This run uses the ASAP7 PDK with modified .lib files. The gates' delay, capacitance and power values were changed, so the results differ from those of the original ASAP7. The other PDK files (.lef, .gds, wire RC) are unchanged.

**config.mk**
```make
export PLATFORM = asap7
export DESIGN_NAME = load_store_unit
export DESIGN_NICKNAME = d
export VERILOG_FILES = /design/src/rtl/load_store_unit.sv
export SDC_FILE = /design/constraint.sdc
export NUM_CORES = 1
export LEC_CHECK = 0
export BUFFER_PORTS_ARGS = -buffer_cell BUFx2_ASAP7_75t_R
export CORE_AREA = 1 1 15.8 16
export CORNER = TC
export CTS_CLUSTER_DIAMETER = 50
export CTS_CLUSTER_SIZE = 8
export DETAILED_ROUTE_END_ITERATION = 10
export DIE_AREA = 0 0 16.8 17
export GPL_TIMING_DRIVEN = 0
export MAX_ROUTING_LAYER = M5
export PLACE_DENSITY = 0.76
export SLEW_MARGIN = 20
export SYNTH_ARGS = -nofsm -noshare
export SYNTH_HDL_FRONTEND = slang
export SYNTH_SLANG_ARGS = --single-unit
export TC_NLDM_LIB_FILES = /design/modified/asap7sc7p5t_AO_RVT_TT_nldm_211120.lib /design/modified/asap7sc7p5t_INVBUF_RVT_TT_nldm_220122.lib /design/modified/asap7sc7p5t_OA_RVT_TT_nldm_211120.lib /design/modified/asap7sc7p5t_SIMPLE_RVT_TT_nldm_211120.lib /design/modified/asap7sc7p5t_SEQ_RVT_TT_nldm_220123.lib
```
**constraint.sdc**
```tcl
# times in ps, capacitances in fF
create_clock -name clk -period 262 [get_ports clk]
set_input_delay 52.4 -clock clk [delete_from_list [all_inputs] [get_ports clk]]
set_output_delay 52.4 -clock clk [all_outputs]
set_load 0.5 [all_outputs]
```
**src/rtl/load_store_unit.sv**
```systemverilog
// load_store_unit
//
// Purpose:
//   Turns an RV32I load/store request from the core into one word-aligned
//   memory bus transaction. It produces byte strobes and lane-replicated
//   write data for stores, and extracts and sign/zero extends the addressed
//   lanes for loads. The core is stalled until the access finishes.
//   Misaligned accesses, unsupported funct3 values and bus timeouts are
//   reported in the done cycle.
//
// Ports:
//   clk, rst         core clock, synchronous active-high reset
//   req_valid        memory op present; held stable until done
//   is_load/is_store op kind (is_load wins if both are set)
//   funct3           RV32I size/sign field
//   addr             effective address from the ALU
//   store_data       rs2 value
//   stall            combinational stall back to the core
//   done             one-cycle completion pulse (state DONE)
//   load_data        extended load result, valid while done
//   misaligned       alignment fault, valid while done
//   bus_error        unsupported funct3 or timeout, valid while done
//   mem_req/mem_we   registered bus request and write enable
//   mem_addr         word-aligned bus address
//   mem_wstrb        byte enables (0 for loads)
//   mem_wdata        lane-replicated store data
//   mem_gnt          bus accepted the request
//   mem_rvalid       read data valid
//   mem_rdata        read data
//
// Handshake: mem_req stays high until mem_gnt is sampled high on a rising
// edge; the request is then dropped. For loads, mem_rvalid is honoured only
// in the cycles after the grant edge (state WAIT).

module load_store_unit #(
  parameter int TIMEOUT_CYCLES = 16,
  parameter int CNT_W          = 8
) (
  input  logic        clk,
  input  logic        rst,
  input  logic        req_valid,
  input  logic        is_load,
  input  logic        is_store,
  input  logic [2:0]  funct3,
  input  logic [31:0] addr,
  input  logic [31:0] store_data,
  output logic        stall,
  output logic        done,
  output logic [31:0] load_data,
  output logic        misaligned,
  output logic        bus_error,
  output logic        mem_req,
  output logic        mem_we,
  output logic [31:0] mem_addr,
  output logic [3:0]  mem_wstrb,
  output logic [31:0] mem_wdata,
  input  logic        mem_gnt,
  input  logic        mem_rvalid,
  input  logic [31:0] mem_rdata
);

  typedef enum logic [1:0] {
    S_IDLE = 2'd0,
    S_REQ  = 2'd1,
    S_WAIT = 2'd2,
    S_DONE = 2'd3
  } state_t;

  localparam logic [CNT_W-1:0] TO_LAST = CNT_W'(TIMEOUT_CYCLES - 1);

  state_t           state, state_next;
  logic             op_load;
  logic [2:0]       op_f3;
  logic [1:0]       op_lo;
  logic [CNT_W-1:0] cnt;

  logic             accept;
  logic             req_unsup;
  logic             req_misal;
  logic             timed_out;
  logic [3:0]       strb_c;
  logic [31:0]      wdata_c;

  assign accept    = (state == S_IDLE) && req_valid && (is_load || is_store);
  assign timed_out = (cnt == TO_LAST);
  assign stall     = req_valid && (is_load || is_store) && (state != S_DONE);
  assign done      = (state == S_DONE);

  // Request decode on the live inputs; only used in the accept cycle.
  always_comb begin
    req_unsup = 1'b0;
    req_misal = 1'b0;
    strb_c    = 4'b0000;
    wdata_c   = store_data;
    if (is_load)
      req_unsup = !(funct3 == 3'b000 || funct3 == 3'b001 || funct3 == 3'b010 ||
                    funct3 == 3'b100 || funct3 == 3'b101);
    else
      req_unsup = !(funct3 == 3'b000 || funct3 == 3'b001 || funct3 == 3'b010);
    case (funct3[1:0])
      2'b01: req_misal = addr[0];
      2'b10: req_misal = (addr[1:0] != 2'b00);
      default: req_misal = 1'b0;
    endcase
    case (funct3[1:0])
      2'b00: begin
        strb_c  = 4'b0001 << addr[1:0];
        wdata_c = {4{store_data[7:0]}};
      end
      2'b01: begin
        strb_c  = addr[1] ? 4'b1100 : 4'b0011;
        wdata_c = {2{store_data[15:0]}};
      end
      2'b10: strb_c = 4'b1111;
      default: strb_c = 4'b0000;
    endcase
  end

  function automatic logic [31:0] fmt_load(input logic [2:0] f3,
                                           input logic [1:0] lo,
                                           input logic [31:0] rd);
    logic [7:0]  b;
    logic [15:0] h;
    b = rd[{lo, 3'b000} +: 8];
    h = rd[{lo[1], 4'b0000} +: 16];
    case (f3)
      3'b000:  return {{24{b[7]}}, b};
      3'b100:  return {24'h000000, b};
      3'b001:  return {{16{h[15]}}, h};
      3'b101:  return {16'h0000, h};
      default: return rd;
    endcase
  endfunction

  always_ff @(posedge clk) begin
    if (rst) state <= S_IDLE;
    else     state <= state_next;
  end

  always_comb begin
    state_next = state;
    case (state)
      S_IDLE: if (accept) state_next = (req_unsup || req_misal) ? S_DONE : S_REQ;
      S_REQ: begin
        // A grant in the last allowed cycle still completes the access.
        if (mem_gnt)        state_next = op_load ? S_WAIT : S_DONE;
        else if (timed_out) state_next = S_DONE;
      end
      S_WAIT: if (mem_rvalid || timed_out) state_next = S_DONE;
      S_DONE: state_next = S_IDLE;
      default: state_next = S_IDLE;
    endcase
  end

  always_ff @(posedge clk) begin
    if (rst) begin
      op_load    <= 1'b0;
      op_f3      <= 3'b000;
      op_lo      <= 2'b00;
      cnt        <= '0;
      mem_req    <= 1'b0;
      mem_we     <= 1'b0;
      mem_addr   <= 32'h0;
      mem_wstrb  <= 4'b0000;
      mem_wdata  <= 32'h0;
      load_data  <= 32'h0;
      misaligned <= 1'b0;
      bus_error  <= 1'b0;
    end else begin
      case (state)
        S_IDLE: begin
          if (accept) begin
            op_load   <= is_load;
            op_f3     <= funct3;
            op_lo     <= addr[1:0];
            cnt       <= '0;
            mem_addr  <= {addr[31:2], 2'b00};
            mem_we    <= !is_load;
            mem_wstrb <= is_load ? 4'b0000 : strb_c;
            mem_wdata <= wdata_c;
            if (req_unsup)      bus_error  <= 1'b1;
            else if (req_misal) misaligned <= 1'b1;
            else                mem_req    <= 1'b1;
          end
        end
        S_REQ: begin
          cnt <= cnt + CNT_W'(1);
          if (mem_gnt) mem_req <= 1'b0;
          else if (timed_out) begin
            mem_req   <= 1'b0;
            bus_error <= 1'b1;
          end
        end
        S_WAIT: begin
          cnt <= cnt + CNT_W'(1);
          if (mem_rvalid)     load_data <= fmt_load(op_f3, op_lo, mem_rdata);
          else if (timed_out) bus_error <= 1'b1;
        end
        S_DONE: begin
          misaligned <= 1'b0;
          bus_error  <= 1'b0;
        end
        default: ;
      endcase
    end
  end

endmodule
```
**asap7_excerpts/config.mk**
```make
# Some lines of asap7/config.mk
# A value set with ?= is a default, which the design's own settings replace.
export DONT_USE_CELLS          = *x1p*_ASAP7* *xp*_ASAP7*
export DONT_USE_CELLS          += SDF* ICG*
export MIN_ROUTING_LAYER       ?= M2
export MIN_CLK_ROUTING_LAYER   ?= M4
export MAX_ROUTING_LAYER       ?= M7
```
**asap7_excerpts/tech.lef**
```lef
# Some lines of asap7/lef/asap7_tech_1x_201209.lef
LAYER M1
  TYPE ROUTING ;
  DIRECTION VERTICAL ;
  PITCH 0.036 ;
  WIDTH 0.018 ;
END M1
LAYER M2
  TYPE ROUTING ;
  DIRECTION HORIZONTAL ;
  WIDTH 0.018 ;
  PITCH 0.045 0.036 ;
END M2
LAYER M3
  TYPE ROUTING ;
  DIRECTION VERTICAL ;
  PITCH 0.036 ;
  WIDTH 0.018 ;
END M3
LAYER M4
  TYPE ROUTING ;
  DIRECTION HORIZONTAL ;
  PITCH 0.048 ;
  WIDTH 0.024 ;
END M4
LAYER M5
  TYPE ROUTING ;
  DIRECTION VERTICAL ;
  PITCH 0.048 ;
  WIDTH 0.024 ;
END M5
LAYER M6
  TYPE ROUTING ;
  DIRECTION HORIZONTAL ;
  PITCH 0.064 ;
  WIDTH 0.032 ;
END M6
LAYER M7
  TYPE ROUTING ;
  DIRECTION VERTICAL ;
  PITCH 0.064 ;
  WIDTH 0.032 ;
  TYPE ROUTING ;
  DIRECTION VERTICAL ;
END M7
# Some lines of asap7/lef/asap7sc7p5t_28_R_1x_220121a.lef
SITE asap7sc7p5t
  CLASS CORE ;
  SIZE 0.054 BY 0.270 ;
END asap7sc7p5t
```
**asap7_excerpts/setRC.tcl**
```tcl
# Some lines of asap7/setRC.tcl
# kohm/um and fF/um, for estimates until the routed wires are extracted.
set_layer_rc -layer M2 -resistance 4.62311E-02 -capacitance 1.84542E-01
set_layer_rc -layer M3 -resistance 3.63251E-02 -capacitance 1.53955E-01
set_layer_rc -layer M4 -resistance 2.03083E-02 -capacitance 1.89434E-01
set_layer_rc -layer M5 -resistance 1.93005E-02 -capacitance 1.71593E-01
set_layer_rc -layer M6 -resistance 1.18619E-02 -capacitance 1.76146E-01
set_layer_rc -layer M7 -resistance 1.25311E-02 -capacitance 1.47030E-01
set_wire_rc -signal -resistance 3.23151E-02 -capacitance 1.73323E-01
set_wire_rc -clock -resistance 5.13971E-02 -capacitance 1.44549E-01
```
**asap7_excerpts/modified/cells.lib**
```liberty
/* modified .lib: these are not the original PDK's values */
/* An excerpt, not the whole library; the values are the modified ones that the flow read. Cells:
   for some kinds of gate, the type with the most total area after synthesis of run 1. Some cells of
   the worst setup path after synthesis of run 1 are included. Delay tables are given for some arcs
   of that path, cut to the rows and columns near its slews and loads. Where several tables fit an
   arc's edges, the slowest sets its delay; tables that set no delay on this path are left out.
   Further tables are examples, with their first few index points only. Units and nominal
   conditions, the same in each file, are given once. Other cells, attributes and tables are
   omitted. */
/* /design/modified/asap7sc7p5t_AO_RVT_TT_nldm_211120.lib (modified) */
library (asap7sc7p5t_AO_RVT_TT_nldm_211120) {
  delay_model : table_lookup;
  capacitive_load_unit (1,ff);
  leakage_power_unit : "1pW";
  time_unit : "1ps";
  voltage_unit : "1V";
  input_threshold_pct_fall : 50;
  input_threshold_pct_rise : 50;
  nom_voltage : 0.7;
  output_threshold_pct_fall : 50;
  output_threshold_pct_rise : 50;
  slew_lower_threshold_pct_fall : 10;
  slew_lower_threshold_pct_rise : 10;
  slew_upper_threshold_pct_fall : 90;
  slew_upper_threshold_pct_rise : 90;
  lu_table_template (delay_template_7x7_x1) {
    variable_1 : input_net_transition;
    variable_2 : total_output_net_capacitance;
  }
  power_lut_template (power_template_7x7_x1) {
    variable_1 : input_transition_time;
    variable_2 : total_output_net_capacitance;
  }
  cell (AO211x2_ASAP7_75t_R) {
    area : 0.23328;
    pin (Y) {
      direction : output;
      function : "(A1 * A2) + (B) + (C)";
      max_capacitance : 92.16;
      timing () {
        related_pin : "A2";
        timing_sense : positive_unate;
        timing_type : combinational;
        cell_fall (delay_template_7x7_x1) {
          index_1 ("20, 40");
          index_2 ("1.44, 2.88, 5.76");
          values ( \
            "26.3325, 29.6552, 35.1578", \
            "29.7524, 33.1284, 38.604" \
          );
        }
      }
    }
    pin (A1) {
      direction : input;
      capacitance : 1.07654;
      rise_capacitance : 1.05877;
      fall_capacitance : 1.07654;
    }
    pin (A2) {
      direction : input;
      capacitance : 1.01434;
      rise_capacitance : 1.0053;
      fall_capacitance : 1.01434;
    }
    pin (B) {
      direction : input;
      capacitance : 0.975959;
      rise_capacitance : 0.959659;
      fall_capacitance : 0.975959;
    }
    pin (C) {
      direction : input;
      capacitance : 1.02324;
      rise_capacitance : 1.02324;
      fall_capacitance : 1.02107;
    }
  }
  cell (AO21x1_ASAP7_75t_R) {
    area : 0.08748;
    leakage_power () {
      value : 143.173;
    }
    pin (Y) {
      direction : output;
      function : "(A1 * A2) + (B)";
      max_capacitance : 46.08;
      internal_power () {
        related_pin : "B";
        when : "(!A1 * !A2)";
        rise_power (power_template_7x7_x1) {
          index_1 ("5, 10");
          index_2 ("0.72, 1.44, 2.88");
          values ( \
            "0.136447, 0.14192, 0.146401", \
            "0.130831, 0.135995, 0.14064" \
          );
        }
      }
    }
    pin (A1) {
      direction : input;
      capacitance : 0.66167;
      rise_capacitance : 0.66167;
      fall_capacitance : 0.6515;
    }
    pin (A2) {
      direction : input;
      capacitance : 0.678324;
      rise_capacitance : 0.678324;
      fall_capacitance : 0.677836;
    }
    pin (B) {
      direction : input;
      capacitance : 0.679177;
      rise_capacitance : 0.671767;
      fall_capacitance : 0.679177;
    }
  }
}
/* /design/modified/asap7sc7p5t_INVBUF_RVT_TT_nldm_220122.lib (modified) */
library (asap7sc7p5t_INVBUF_RVT_TT_nldm_211120) {
  lu_table_template (delay_template_7x7_x1) {
    variable_1 : input_net_transition;
    variable_2 : total_output_net_capacitance;
  }
  cell (BUFx2_ASAP7_75t_R) {
    area : 0.0729;
    leakage_power () {
      value : 139.155;
    }
    pin (Y) {
      direction : output;
      function : "A";
      max_capacitance : 92.16;
      timing () {
        related_pin : "A";
        timing_sense : positive_unate;
        timing_type : combinational;
        cell_rise (delay_template_7x7_x1) {
          index_1 ("5, 10");
          index_2 ("1.44, 2.88");
          values ( \
            "12.8543, 15.371", \
            "14.2036, 16.6675" \
          );
        }
      }
    }
    pin (A) {
      direction : input;
      capacitance : 0.715934;
      rise_capacitance : 0.715934;
      fall_capacitance : 0.715868;
    }
  }
  cell (INVx1_ASAP7_75t_R) {
    area : 0.04374;
    leakage_power () {
      value : 47.5777;
    }
    pin (Y) {
      direction : output;
      function : "!A";
      max_capacitance : 46.08;
      timing () {
        related_pin : "A";
        timing_sense : negative_unate;
        timing_type : combinational;
        cell_rise (delay_template_7x7_x1) {
          index_1 ("5, 10, 20");
          index_2 ("0.72, 1.44, 2.88");
          values ( \
            "5.38758, 7.67618, 12.1489", \
            "6.7855, 9.0604, 13.5041", \
            "9.0427, 11.9095, 16.5084" \
          );
        }
      }
    }
    pin (A) {
      direction : input;
      capacitance : 0.588932;
      rise_capacitance : 0.588932;
      fall_capacitance : 0.588665;
    }
  }
}
/* /design/modified/asap7sc7p5t_OA_RVT_TT_nldm_211120.lib (modified) */
library (asap7sc7p5t_OA_RVT_TT_nldm_211120) {
  lu_table_template (delay_template_7x7_x1) {
    variable_1 : input_net_transition;
    variable_2 : total_output_net_capacitance;
  }
  power_lut_template (power_template_7x7_x1) {
    variable_1 : input_transition_time;
    variable_2 : total_output_net_capacitance;
  }
  cell (OA211x2_ASAP7_75t_R) {
    area : 0.11664;
    leakage_power () {
      value : 199.642;
    }
    pin (Y) {
      direction : output;
      function : "(A1 * B * C) + (A2 * B * C)";
      max_capacitance : 92.16;
      timing () {
        related_pin : "A1";
        timing_sense : positive_unate;
        timing_type : combinational;
        cell_rise (delay_template_7x7_x1) {
          index_1 ("5, 10");
          index_2 ("1.44, 2.88, 5.76");
          values ( \
            "34.1245, 39.5552, 48.6224", \
            "35.9522, 41.3897, 50.4461" \
          );
        }
      }
      internal_power () {
        related_pin : "C";
        when : "(!A1 * A2 * B)";
        rise_power (power_template_7x7_x1) {
          index_1 ("5, 10, 20");
          index_2 ("1.44, 2.88, 5.76");
          values ( \
            "0.140487, 0.145102, 0.150998", \
            "0.139016, 0.143734, 0.150035", \
            "0.137968, 0.142324, 0.148247" \
          );
        }
      }
    }
    pin (A1) {
      direction : input;
      capacitance : 0.473449;
      rise_capacitance : 0.468629;
      fall_capacitance : 0.473449;
    }
    pin (A2) {
      direction : input;
      capacitance : 0.501401;
      rise_capacitance : 0.501151;
      fall_capacitance : 0.501401;
    }
    pin (B) {
      direction : input;
      capacitance : 0.381998;
      rise_capacitance : 0.381998;
      fall_capacitance : 0.375923;
    }
    pin (C) {
      direction : input;
      capacitance : 0.39232;
      rise_capacitance : 0.39232;
      fall_capacitance : 0.38398;
    }
  }
}
/* /design/modified/asap7sc7p5t_SIMPLE_RVT_TT_nldm_211120.lib (modified) */
library (asap7sc7p5t_SIMPLE_RVT_TT_nldm_211120) {
  lu_table_template (delay_template_7x7_x1) {
    variable_1 : input_net_transition;
    variable_2 : total_output_net_capacitance;
  }
  cell (AND2x2_ASAP7_75t_R) {
    area : 0.08748;
    leakage_power () {
      value : 134.807;
    }
    pin (Y) {
      direction : output;
      function : "(A * B)";
      max_capacitance : 92.16;
      timing () {
        related_pin : "A";
        timing_sense : positive_unate;
        timing_type : combinational;
        cell_fall (delay_template_7x7_x1) {
          index_1 ("40, 80, 160");
          index_2 ("2.88, 5.76");
          values ( \
            "47.6033, 54.7973", \
            "61.3539, 68.9014", \
            "80.7697, 88.7787" \
          );
        }
      }
      timing () {
        related_pin : "B";
        timing_sense : positive_unate;
        timing_type : combinational;
        cell_rise (delay_template_7x7_x1) {
          index_1 ("5, 10");
          index_2 ("1.44, 2.88");
          values ( \
            "26.173, 31.0496", \
            "28.4067, 33.274" \
          );
        }
      }
    }
    pin (A) {
      direction : input;
      capacitance : 0.671823;
      rise_capacitance : 0.671823;
      fall_capacitance : 0.653443;
    }
    pin (B) {
      direction : input;
      capacitance : 0.731588;
      rise_capacitance : 0.731175;
      fall_capacitance : 0.731588;
    }
  }
  cell (NAND2x1_ASAP7_75t_R) {
    area : 0.08748;
    leakage_power () {
      value : 71.1637;
    }
    pin (Y) {
      direction : output;
      function : "(!A) + (!B)";
      max_capacitance : 46.08;
      timing () {
        related_pin : "A";
        timing_sense : negative_unate;
        timing_type : combinational;
        cell_rise (delay_template_7x7_x1) {
          index_1 ("5, 10");
          index_2 ("0.72, 1.44, 2.88");
          values ( \
            "12.9714, 16.6766, 23.9035", \
            "15.1156, 18.9425, 26.1453" \
          );
        }
      }
    }
    pin (A) {
      direction : input;
      capacitance : 1.109;
      rise_capacitance : 1.109;
      fall_capacitance : 1.06845;
    }
    pin (B) {
      direction : input;
      capacitance : 1.10917;
      rise_capacitance : 1.1075;
      fall_capacitance : 1.10917;
    }
  }
  cell (NOR2x1_ASAP7_75t_R) {
    area : 0.08748;
    leakage_power () {
      value : 68.9328;
    }
    pin (Y) {
      direction : output;
      function : "(!A * !B)";
      max_capacitance : 46.08;
      timing () {
        related_pin : "A";
        timing_sense : negative_unate;
        timing_type : combinational;
        cell_rise (delay_template_7x7_x1) {
          index_1 ("5, 10");
          index_2 ("0.72, 1.44");
          values ( \
            "10.4457, 13.6034", \
            "12.138, 15.3206" \
          );
        }
      }
    }
    pin (A) {
      direction : input;
      capacitance : 1.34182;
      rise_capacitance : 1.29142;
      fall_capacitance : 1.34182;
    }
    pin (B) {
      direction : input;
      capacitance : 1.36302;
      rise_capacitance : 1.36302;
      fall_capacitance : 1.35971;
    }
  }
  cell (OR3x1_ASAP7_75t_R) {
    area : 0.08748;
    leakage_power () {
      value : 109.653;
    }
    pin (Y) {
      direction : output;
      function : "(A) + (B) + (C)";
      max_capacitance : 46.08;
    }
    pin (A) {
      direction : input;
      capacitance : 0.798537;
      rise_capacitance : 0.798537;
      fall_capacitance : 0.795706;
    }
    pin (B) {
      direction : input;
      capacitance : 0.746634;
      rise_capacitance : 0.731353;
      fall_capacitance : 0.746634;
    }
    pin (C) {
      direction : input;
      capacitance : 0.74702;
      rise_capacitance : 0.730314;
      fall_capacitance : 0.74702;
    }
  }
  cell (OR4x1_ASAP7_75t_R) {
    area : 0.10206;
    pin (Y) {
      direction : output;
      function : "(A) + (B) + (C) + (D)";
      max_capacitance : 46.08;
      timing () {
        related_pin : "D";
        timing_sense : positive_unate;
        timing_type : combinational;
        cell_fall (delay_template_7x7_x1) {
          index_1 ("10, 20, 40");
          index_2 ("0.72, 1.44, 2.88");
          values ( \
            "45.9752, 50.9262, 58.9757", \
            "48.2498, 53.2263, 61.2749", \
            "52.4127, 57.3746, 65.3825" \
          );
        }
      }
    }
    pin (A) {
      direction : input;
      capacitance : 0.804836;
      rise_capacitance : 0.804836;
      fall_capacitance : 0.799872;
    }
    pin (B) {
      direction : input;
      capacitance : 0.745004;
      rise_capacitance : 0.73045;
      fall_capacitance : 0.745004;
    }
    pin (C) {
      direction : input;
      capacitance : 0.739499;
      rise_capacitance : 0.724989;
      fall_capacitance : 0.739499;
    }
    pin (D) {
      direction : input;
      capacitance : 0.765763;
      rise_capacitance : 0.748969;
      fall_capacitance : 0.765763;
    }
  }
  cell (TIELOx1_ASAP7_75t_R) {
    area : 0.04374;
    leakage_power () {
      value : 2.23505;
    }
    pin (L) {
      direction : output;
      function : "0";
    }
  }
  cell (XOR2x2_ASAP7_75t_R) {
    area : 0.16038;
    leakage_power () {
      value : 215.365;
    }
    pin (Y) {
      direction : output;
      function : "(A * !B) + (!A * B)";
      max_capacitance : 92.16;
      timing () {
        related_pin : "B";
        timing_sense : negative_unate;
        timing_type : combinational;
        when : "A";
        cell_rise (delay_template_7x7_x1) {
          index_1 ("20, 40");
          index_2 ("1.44, 2.88");
          values ( \
            "30.1915, 33.2236", \
            "34.8926, 37.9773" \
          );
        }
      }
    }
    pin (A) {
      direction : input;
      capacitance : 1.22471;
      rise_capacitance : 1.11607;
      fall_capacitance : 1.22471;
    }
    pin (B) {
      direction : input;
      capacitance : 1.2928;
      rise_capacitance : 1.2928;
      fall_capacitance : 1.28257;
    }
  }
}
/* /design/modified/asap7sc7p5t_SEQ_RVT_TT_nldm_220123.lib (modified) */
library (asap7sc7p5t_SEQ_RVT_TT_nldm_220123) {
  lu_table_template (delay_template_7x7) {
    variable_1 : input_net_transition;
    variable_2 : total_output_net_capacitance;
  }
  power_lut_template (passive_power_template_7x1) {
    variable_1 : input_transition_time;
  }
  cell (DFFHQNx1_ASAP7_75t_R) {
    area : 0.2916;
    leakage_power () {
      value : 172.303;
    }
    pin (QN) {
      direction : output;
      function : "IQN";
      max_capacitance : 46.08;
      timing () {
        related_pin : "CLK";
        timing_sense : non_unate;
        timing_type : rising_edge;
        cell_fall (delay_template_7x7) {
          index_1 ("5, 10");
          index_2 ("5.76, 11.52, 23.04");
          values ( \
            "67.0889, 86.4826, 122.346", \
            "68.7232, 88.1121, 123.992" \
          );
        }
      }
    }
    pin (CLK) {
      direction : input;
      capacitance : 0.674125;
      rise_capacitance : 0.673743;
      fall_capacitance : 0.674125;
      internal_power () {
        when : "(!D * !QN)";
        fall_power (passive_power_template_7x1) {
          index_1 ("5, 10, 20");
          values ( \
            "0.539407, 0.536181, 0.530636" \
          );
        }
      }
    }
    pin (D) {
      direction : input;
      capacitance : 0.793527;
      rise_capacitance : 0.793527;
      fall_capacitance : 0.789103;
    }
    ff (IQN,IQNN) {
      clocked_on : "CLK";
      next_state : "!D";
    }
  }
}
```
(results with the modified .lib)
After elaboration in Yosys (flattened, before gate mapping)
Cells that the tools add are included.
Widths: inputs -> output; s select.
{ "classes": {"eq_ne": 23, "reduce_logical": 30, "shift": 3, "n_addsub": 1, "muxes": 32} }
{ "ops": {"columns": ["cell", "n"], "rows": [
  ["$pmux 32 s4", 1],
  ["$pmux 32 s2", 1],
  ["$shiftx 32x6->16", 1],
  ["$shiftx 32x6->8", 1],
  ["$ne 2x2->1 const B", 9],
  ["$pmux 8 s2", 1],
  ["$mux 1", 15],
  ["$eq 3x3->1 const B", 4],
  ["$pmux 4 s3", 1],
  ["$mux 2", 5],
  ["$add 8x1->8 const B", 1],
  ["$eq 8x4->1 const B", 1],
  ["$mux 4", 2],
  ["$mux 8", 1],
  ["$pmux 2 s4", 1],
  ["$reduce_and 4->1", 2],
  ["$reduce_bool 2->1", 4],
  ["$logic_or 1x1->1", 7],
  ["$eq 2x2->1 const B", 3],
  ["$eq 3x1->1 const B", 2],
  ["$logic_not 3->1", 2],
  ["$pmux 1 s2", 3],
  ["$reduce_and 2->1", 3],
  ["$reduce_and 5->1", 1],
  ["other kinds (10)", 17]
]} }
{ "totals": {"regBits": 118, "word_cells": 102, "in_bits": 106, "out_inout_bits": 106} }

Logic depth before layout (Yosys ltp)
Gate-level depths: netlist of run 1.
{ "logic_depth": {"depth_word": 11, "ltp_mapped": 8, "mapped_depth_nobuf": 6} }

Least setup slack after synthesis of run 1
No wires, ideal clock.
{ "synth_timing": {"path_kind": "register to register", "from": "register state[1]", "to": "register cnt[7]", "path_slack_ps": -31.9, "t_arrival_ps": 274.6, "period_less_slack_ps": 293.9, "path_stages_with_launch": 6, "path_buffers": 0, "t_required_ps": 242.7, "path_cell_list": "DFFHQNx1 > AND2x2 > AO211x2 > OR4x1 > XOR2x2 > AND2x2"} }
{ "synth_via": {"elab_chain_len": 5, "elab_cells_between_ends": 10} }
{ "synth_lines": {"columns": ["item", "line", "text"], "rows": [
  ["start, declared", "71", "state_t state, state_next;"],
  ["start signal, assigned", "137", "else state <= state_next;"],
  ["$logic_not 2->1", "84, 170", null],
  ["$logic_and 1x1->1 (2 in a row)", "84", "assign accept = (state == S_IDLE) && req_valid && (is_load || is_store);"],
  ["$ne 2x2->1 (no source line)", null, null],
  ["$reduce_and 2->1 (no source line)", null, null],
  ["end signal, assigned", "187", "cnt <= cnt + CNT_W'(1);"],
  ["end signal, assigned", "195", "cnt <= cnt + CNT_W'(1);"],
  ["end, declared", "75", "logic [CNT_W-1:0] cnt;"]
]} }
Several ways; a longest one is shown, not always the timed one.
A chain may end at the register's enable or synchronous reset.

Final worst setup path of run 1
{ "layout_timing": {"from": "register state[0]", "to": "output stall"} }
{ "layout_via": {"elab_chain_len": 2} }
{ "layout_lines": {"columns": ["item", "line", "text"], "rows": [
  ["$ne 2x2->1", "86", "assign stall = req_valid && (is_load || is_store) && (state != S_DONE);"],
  ["$logic_and 1x1->1", "86", null],
  ["end, declared", "47", "output logic stall,"]
]} }
No other way between the ends.

The excerpt's cells in the synthesized netlist of run 1
{ "synth_cell_usage": {"columns": ["lib_cell", "n", "total_area_um2"], "rows": [
  ["DFFHQNx1", 118, 34.409],
  ["AO21x1", 128, 11.197],
  ["OA211x2", 74, 8.631],
  ["INVx1", 121, 5.293],
  ["BUFx2", 52, 3.791],
  ["AND2x2", 37, 3.237],
  ["NAND2x1", 12, 1.050],
  ["OR3x1", 8, 0.700],
  ["XOR2x2", 3, 0.481],
  ["NOR2x1", 5, 0.437],
  ["OR4x1", 4, 0.408],
  ["AO211x2", 1, 0.233],
  ["TIELOx1", 1, 0.044],
  ["other types (21)", 126, 15.455],
  ["all cells", 690, 85.366]
]} }

Worst setup path after synthesis of run 1, arc by arc
No wires, ideal clock.
{ "synth_launch": {"path_kind": "register to register", "launch_clock_arrival_ps": 0.0} }
{ "synth_arcs": {"columns": ["lib_cell", "arc", "edge_in_out", "input_slew_ps", "load_fF", "cell_delay_ps", "t_out_ps"], "rows": [
  ["DFFHQNx1", "CLK -> QN", "rise -> fall", 0.0, 6.69, 68.6, 68.6],
  ["AND2x2", "A -> Y", "fall -> fall", 55.3, 5.18, 58.7, 127.3],
  ["AO211x2", "A2 -> Y", "fall -> fall", 31.3, 4.47, 34.6, 162.0],
  ["OR4x1", "D -> Y", "fall -> fall", 20.2, 2.03, 56.6, 218.6],
  ["XOR2x2", "B -> Y", "fall -> rise", 28.7, 0.73, 30.7, 249.3],
  ["AND2x2", "B -> Y", "rise -> rise", 7.9, 0.79, 25.3, 274.6]
]} }
{ "synth_capture": {"t_arrival_ps": 274.6, "t_required_ps": 242.7, "path_slack_ps": -31.9} }

(results with the modified .lib)
==> results by group, run 1 <==
Routing
  – Via count normalized by instance count: ~7.0
  – Iter 0 DRT Violations: ~220
  – Highest metal layer with signal wires: M5
  – Total M4 wirelength after detailed routing: 247 um
  – Post-DR wirelength/cell: 2.19 um
  – Total Wirelength: between 2000 and 2500 um
  – Total number of vias: 7423
  – ANT nets after route: 0
  – M3 WL post-DR: 1060 um
  – Number of remaining DRC errors: 0
  – First drt pass iteration count: 4
  – Total routed wire length on the M2 layer: 875 um

GRT
  – GRT Resource Usage Total: around an eighth
  – Pin count of the biggest net entering global routing: 17
  – First-pass GRT wire length: ~3500 um
  – Via count of the first global-routing pass: around 6.9k
  – Remaining Overflow, GRT: 0

Setup path
  – Critical path arrival: 230 ps
  – Kind of start point of the critical path: register
  – Worst-case register-to-register setup slack: -16 ps
  – List of cells traversed by the critical path: OR2x6 -> AND2x4 -> BUFx3
  – Worst setup path start: state[0]
  – Number of cells on the worst reg-to-reg path: 6
  – Crit path max-delay cell type: DFFHQNx2_ASAP7_75t_R
  – Startpoint of the lowest-slack register-to-register path: state[0]
  – Setup CP Type: reg -> out
  – Required time worst endpoint: roughly 210 ps
  – Maximum fanout along the worst path: 6
  – Endpoint class of the critical path: output pin
  – Crit-path max cell delay: between 70 and 80 ps
  – Worst reg2reg endpoint: cnt[3]

Floorplan
  – Total die area: roughly 290 um2
  – I/O Pins: between 200 and 250
  – Standard-cell row count: 55
  – Vertical die dimension: 17 um
  – Horizontal die dimension: 16.8 um
  – CORE AREA: about 220 um2
  – Starting density of the core: between 30% and 40%

Status
  – Run status: finished with violations
  – Violations in the final reports: negative setup slack

Pwr
  – Relative contribution of combinational cells to total power: a little under two fifths
  – Switching power as a share of total power: a little under two fifths
  – Cell Pwr Density: 18100 nW/um2
  – Internal cell power: approximately 0.0013 W
  – Power share of the clock group: between 20 and 30%
  – Worst IR drop on VDD: 5.03 mV
  – Total leakage power: between 100 and 150 nW
  – Register share of total power: 33.1%
  – Reported net switching power: between 0.0007 and 0.0008 W

STA
  – Largest clock skew in the final design: approximately 4.3 ps
  – Slew HR: 76.8%
  – Shortest clock period the worst path allows after layout: roughly 280 ps
  – Post-layout worst setup margin: -20.6 ps
  – Number of pins exceeding their max-slew limit in the final report: 0
  – Max Fclk: between 3 and 4 GHz
  – Worst-Margin Slew: between 70 and 80 ps
  – Setup repair after global routing missed its margin: yes
  – Setup-violating endpoint count in the final report: 30
  – Number of hold-slack violations in the final timing report: 0
  – Final worst path period share: 108%
  – Setup tns final: -214 ps

CTS
  – Clock-pin slew on the worst setup and hold paths: between 10 and 15 ps
  – Number of levels in the clock H-tree: 4
  – Max clock buf depth: 2
  – Cts-stage hold buffer count: 0
  – Number of buffers created by CTS: 17
  – TritonCTS clock tree: done
  – Source-to-sink clock delay at the later pin of the worst-skew pair: 69 ps
  – Buffer cell driving the clock tree root: BUFx4_ASAP7_75t_R
  – Sink Count: 118

Hold path
  – Hold Crit Endpoint: load_data[9]
  – Cell count of the worst hold path: 3
  – Hold path start: mem_rdata[9]
  – Type of the worst min-delay path: in -> reg

Final layout
  – Fill cell instance count of the final layout: 1176
  – Share of layout cells above drive strength 1: a little over half
  – Post-route core utilization: 52.0%
  – Net count, final: between 1k and 1.5k
  – Most common library cell in the layout ignoring fill and taps: BUFx2_ASAP7_75t_R
  – Area growth from synthesis to layout: 33.5%
  – Antenna diode count: 0
  – Most used cells in the layout excluding fill and tap cells: BUFx2_ASAP7_75t_R, AO21x1_ASAP7_75t_R, INVx1_ASAP7_75t_R, DFFHQNx1_ASAP7_75t_R, OA211x2_ASAP7_75t_R
  – Final standard cell count with taps included and fillers excluded: about 1.1k
  – Cell area after layout: about 110 um2

Placed design
  – Placed cell area: around 100 um2
  – Post-detailed-placement half-perimeter wirelength: roughly 1800 um
  – Routability Congestion: between 0.6 and 0.7
  – Placed cells: 1008
  – Buffers on Ports: 207

Logic synthesis
  – Distinct cell type count after synthesis: 34
  – Synthesized area divided by synthesized cell count: between 0.1 and 0.15 um2
  – Synth area leader: DFFHQNx1_ASAP7_75t_R
  – Number of instances in the synthesized netlist: a little under 700
  – Cells taking the most area after synthesis: DFFHQNx1_ASAP7_75t_R, AO21x1_ASAP7_75t_R, OA211x2_ASAP7_75t_R
  – Sequential share of the synthesized area: around two fifths
  – Yosys reg bits: 118
  – Top flip-flop cell by instance count after synthesis: DFFHQNx1_ASAP7_75t_R
  – Synth async-reset ratio: 0%
  – Yosys warning count: 1
  – Cell Area, Synth: roughly 85 um2
  – Portion of synthesized cell area occupied by the leading cell type: between 40% and 50%

Flow run
  – Number of max-cap violations: 0
timing repair:
action / 4_1_cts / 5_1_grt
setup endpoints to repair: 111 / 100
setup buffers: 15 / 6
pin swaps: 13 / 20
gates resized for setup: 11 / 41
gates cloned: 1 / 2
registers in the layout, summed over array words and instances, names as in the netlist, 2 cells and up:
name / flops
load_data: 32
mem_wdata: 32
mem_addr: 30
cnt: 8
mem_wstrb: 4
op_f3: 3
op_lo: 2
state: 2
worst max-delay path: cells and delay by family, from the launching register on:
kind | cells | cell delay [ps]
buffers and inverters | 1 | 13
DFF | 1 | 71
and+or+nand+nor | 2 | 75
cell usage after synthesis (2+ instances only):
cell / n
AOI21x1_ASAP7_75t_R: 6
AND2x2_ASAP7_75t_R: 37
AND3x1_ASAP7_75t_R: 9
OR4x1_ASAP7_75t_R: 4
AOI22x1_ASAP7_75t_R: 8
INVx1_ASAP7_75t_R: 121
NOR2x1_ASAP7_75t_R: 5
OR3x1_ASAP7_75t_R: 8
OR2x2_ASAP7_75t_R: 3
OA21x2_ASAP7_75t_R: 52
DFFHQNx1_ASAP7_75t_R: 118
AOI221x1_ASAP7_75t_R: 8
BUFx2_ASAP7_75t_R: 52
OAI21x1_ASAP7_75t_R: 5
OAI22x1_ASAP7_75t_R: 4
AO221x1_ASAP7_75t_R: 12
OA211x2_ASAP7_75t_R: 74
AOI211x1_ASAP7_75t_R: 2
AO21x1_ASAP7_75t_R: 128
BUFx6f_ASAP7_75t_R: 3
AO22x1_ASAP7_75t_R: 5
XOR2x2_ASAP7_75t_R: 3
NAND2x1_ASAP7_75t_R: 12
how the worst max path moves through the flow:
stage | endpoint | slack [ps] | depth (start not counted)
6_report | stall | -21 | 3
5_1_grt | stall | -27 | 3
4_1_cts | stall | -21 | 3
3_5_place_dp | mem_addr[27] | -34 | 7
3_3_place_gp | mem_addr[26] | -34 | 7
2_1_floorplan | cnt[7] | -18 | 5
power groups by stage:
stage / sequential (W) / clock [W] / combinational (W)
3_5_place_dp: 0.000703 / 0 / 0.000708
2_1_floorplan: 0.000699 / 0 / 0.000539
5_1_grt: 0.000687 / 0.000624 / 0.000817
3_3_place_gp: 0.000702 / 0 / 0.000705
6_report: 0.000683 / 0.000601 / 0.000781
4_1_cts: 0.000684 / 0.000606 / 0.000748
through the flow:
stage                     setup slack, ps  hold WS [ps]  total power [W]
after global routing                -26.5          7.22          0.00213
final                               -20.6          9.16          0.00207
after detailed placement            -34.2          54.0          0.00141
after floorplan                     -18.3          52.3          0.00124
after global placement              -33.5          54.4          0.00141
after CTS                           -21.0          8.97          0.00204
cell families after synthesis:
logic type | Yosys count | synth area share [%]
xor+xnor | 4 | 0.751
simple gates | 83 | 8.92
buf+inv | 177 | 11.2
other cells | 1 | 0.0512
compound gates | 307 | 38.8
flops | 118 | 40.3
area by class of cell:
cell class	instances	area [um2]	share of cell area (%)
multi-input combinational	394	41.6	36.5
sequential	118	34.4	30.2
timing repair buffer	231	17.8	15.6
inverter	122	5.37	4.71
buffer	55	4.94	4.34
clock buffer	19	3.60	3.16
tap	110	3.21	2.82
clock inverter	13	2.83	2.48
tie	2	0.0875	0.0768
layer usage:
metal | track usage (%) | vias up
M7 | - | -
M6 | - | 0
M5 | 4.02 | 0
M4 | 3.24 | 151
M3 | 18.7 | 525
M2 | 21.7 | 3871
M1 | - | 2876
No activity file was read; power rests on OpenSTA's default activity.
==> run 2: changes to the inputs <==
- CAP_MARGIN: not set -> 20
- CORE_AREA: 1 1 15.8 16 -> 1 1 13.5 18.6
- DIE_AREA: 0 0 16.8 17 -> 0 0 14.5 19.6
- PLACE_DENSITY: 0.76 -> 0.77
(results with the modified .lib)
==> run 2 against run 1 <==
Critical endpoint unchanged. Design area down 1.4%. Sequential power about the same. Sequential share of layout area up 0.44 points. Wire length down 0.56%. The run still ends with negative setup slack unresolved. Maximum frequency up 1.2%. Critical path type unchanged.
==> results by group, run 2 (synthesis gave the netlist of run 1 again) <==
GRT
  – M4 routing resource usage after global routing: about 3.6%
  – Remaining Overflow, GRT: 0
  – GRT Resource Usage Total: about an eighth
  – Via count of the first global-routing pass: around 7k
  – Busiest metal layer after global routing: M3
  – First-pass GRT wire length: approximately 3500 um
  – M2 track utilization from global routing: about a fifth
  – M3 Track Usage GR: between 20 and 25%
  – Pin count of the biggest net entering global routing: 17

Placed design
  – Worst slack after detailed placement: -32.3 ps
  – Routability Congestion: around 0.62
  – Buffers on Ports: 207
  – Post-detailed-placement half-perimeter wirelength: 1840 um

Final layout
  – Regs by FF count: load_data: 32 flops, mem_wdata: 32 flops, mem_addr: 30 flops
  – Fill cell instance count of the final layout: between 1k and 1.5k
  – Sequential cell area: 34.4 um2
  – Share of layout cells above drive strength 1: a little over half
  – Most used cells in the layout excluding fill and tap cells: BUFx2_ASAP7_75t_R, AO21x1_ASAP7_75t_R, INVx1_ASAP7_75t_R, DFFHQNx1_ASAP7_75t_R, OA211x2_ASAP7_75t_R
  – Antenna diode count: 0
  – Net count, final: between 1k and 1.5k
  – Area growth from synthesis to layout: 31.6%
  – Area of combinational cells with multiple inputs: 41.8 um2
  – Most common library cell in the layout ignoring fill and taps: BUFx2_ASAP7_75t_R

CTS
  – Number of levels in the clock H-tree: 4
  – Source-to-sink clock delay at the later pin of the worst-skew pair: approximately 70 ps
  – Buffer cell driving the clock tree root: BUFx4_ASAP7_75t_R
  – Max clock buf depth: 2
  – Number of buffers created by CTS: 17
  – Clock-pin slew on the worst setup and hold paths: between 10 and 15 ps
  – TritonCTS clock tree: done
  – Sink Count: 118

Routing
  – Total number of vias: just over 7k
  – Iter 0 DRT Violations: around 160
  – Via count normalized by instance count: roughly 6.7
  – Number of remaining DRC errors: 0
  – Total Wirelength: between 2000 and 2500 um
  – Post-DR wirelength/cell: ~2.1 um
  – ANT nets after route: 0
  – First drt pass iteration count: 4

Floorplan
  – CORE AREA: about 220 um2
  – Standard-cell row count: 64
  – I/O Pins: 212
  – Starting density of the core: 39.6%
  – Total die area: around 280 um2
  – Horizontal die dimension: about 15 um
  – Vertical die dimension: between 15 and 20 um

STA
  – Post-layout worst setup margin: -17.2 ps
  – Setup tns final: -177 ps
  – Final worst path period share: 107%
  – Setup-violating endpoint count in the final report: 26
  – Shortest clock period the worst path allows after layout: approximately 280 ps
  – Slew HR: ~77%
  – Number of pins exceeding their max-slew limit in the final report: 0
  – Number of hold-slack violations in the final timing report: 0
  – Setup repair after global routing missed its margin: yes
  – Max Fclk: between 3 and 4 GHz
  – Worst-Margin Slew: 75.0 ps
  – Hold Slack: approximately 11 ps
  – Largest clock skew in the final design: 5.13 ps

Status
  – Violations in the final reports: negative setup slack
  – Run status: finished with violations

Setup path
  – Setup CP Type: reg -> out
  – Maximum fanout along the worst path: 5
  – Required time worst endpoint: roughly 210 ps
  – Endpoint of the worst setup timing path: stall
  – Number of cells on the worst reg-to-reg path: 6
  – Critical path arrival: ~230 ps
  – Startpoint of the lowest-slack register-to-register path: state[0]
  – Worst reg2reg endpoint: cnt[3]
  – Kind of start point of the critical path: register
  – Worst-case register-to-register setup slack: -14 ps
  – Endpoint class of the critical path: output pin
  – Worst setup path start: state[1]

Pwr
  – Worst IR drop on VDD: about 5.4 mV
  – Sum of internal, switching and leakage power: ~0.0020 W
  – Total leakage power: 106 nW
  – Cell Pwr Density: ~18000 nW/um2

Hold path
  – Cell count of the worst hold path: 3
  – Type of the worst min-delay path: in -> reg

Flow run
  – Number of max-cap violations: 0
## run 2: power breakdown
part	internal (W)	switching [W]
logic	0.000381	0.000382
registers	0.000647	0.0000375
clock network	0.000256	0.000318
total	0.00128	0.000737
## run 2: layout make-up
cell class              count  area share [%]
multi-input cells         394            37.2
inverters                 122            4.80
well taps                 128            3.32
clock inverters            12            1.34
plain buffers              55            3.92
clock buffers              20            3.31
repair buffers            229            15.4
flip-flops and latches    118            30.7
tie cells                   2          0.0779
## run 2: critical path, cell delays in order, from the launching register on
cell	delay (ps)
DFFHQNx2_ASAP7_75t_R	70
OR2x6_ASAP7_75t_R	45
AND2x4_ASAP7_75t_R	29
BUFx3_ASAP7_75t_R	13
## run 2: repair_timing
item | 4_1_cts | 5_1_grt
gates resized for setup | 9 | 15
endpoints found under the setup margin | 116 | 94
cloned | 1 | 0
setup buffers | 15 | 6
pin swaps | 15 | 7
hold buffers | 0 | 0
## run 2: stage by stage
stage / std cells / area (um2) / utilization, %
floorplan: 691 / 85.6 / -
global placement: 1026 / 104 / 48.4
detailed placement: 1026 / 104 / 48.4
CTS: 1074 / 111 / 51.7
global route: 1080 / 112 / 52.1
finish: 1080 / 112 / 52.1
## run 2: worst min path at each step
stage	slack [ps]	startpoint	endpoint
3_5_place_dp	54	mem_wstrb[3]	mem_wstrb[3]
2_1_floorplan	52	mem_we	mem_we
3_3_place_gp	54	mem_we	mem_we
6_report	11	mem_rdata[10]	load_data[10]
5_1_grt	7	mem_rdata[10]	load_data[10]
4_1_cts	9	mem_rdata[10]	load_data[10]
## run 2: layer usage
| layer | part of all wire, % | vias to the layer above | routed length, um |
|---|---|---|---|
| M7 | 0 | - | 0 |
| M6 | 0 | 0 | 0 |
| M5 | 6.3 | 0 | 145 |
| M4 | 9.1 | 135 | 212 |
| M3 | 49 | 450 | 1150 |
| M2 | 35 | 3765 | 812 |
| M1 | - | 2872 | - |
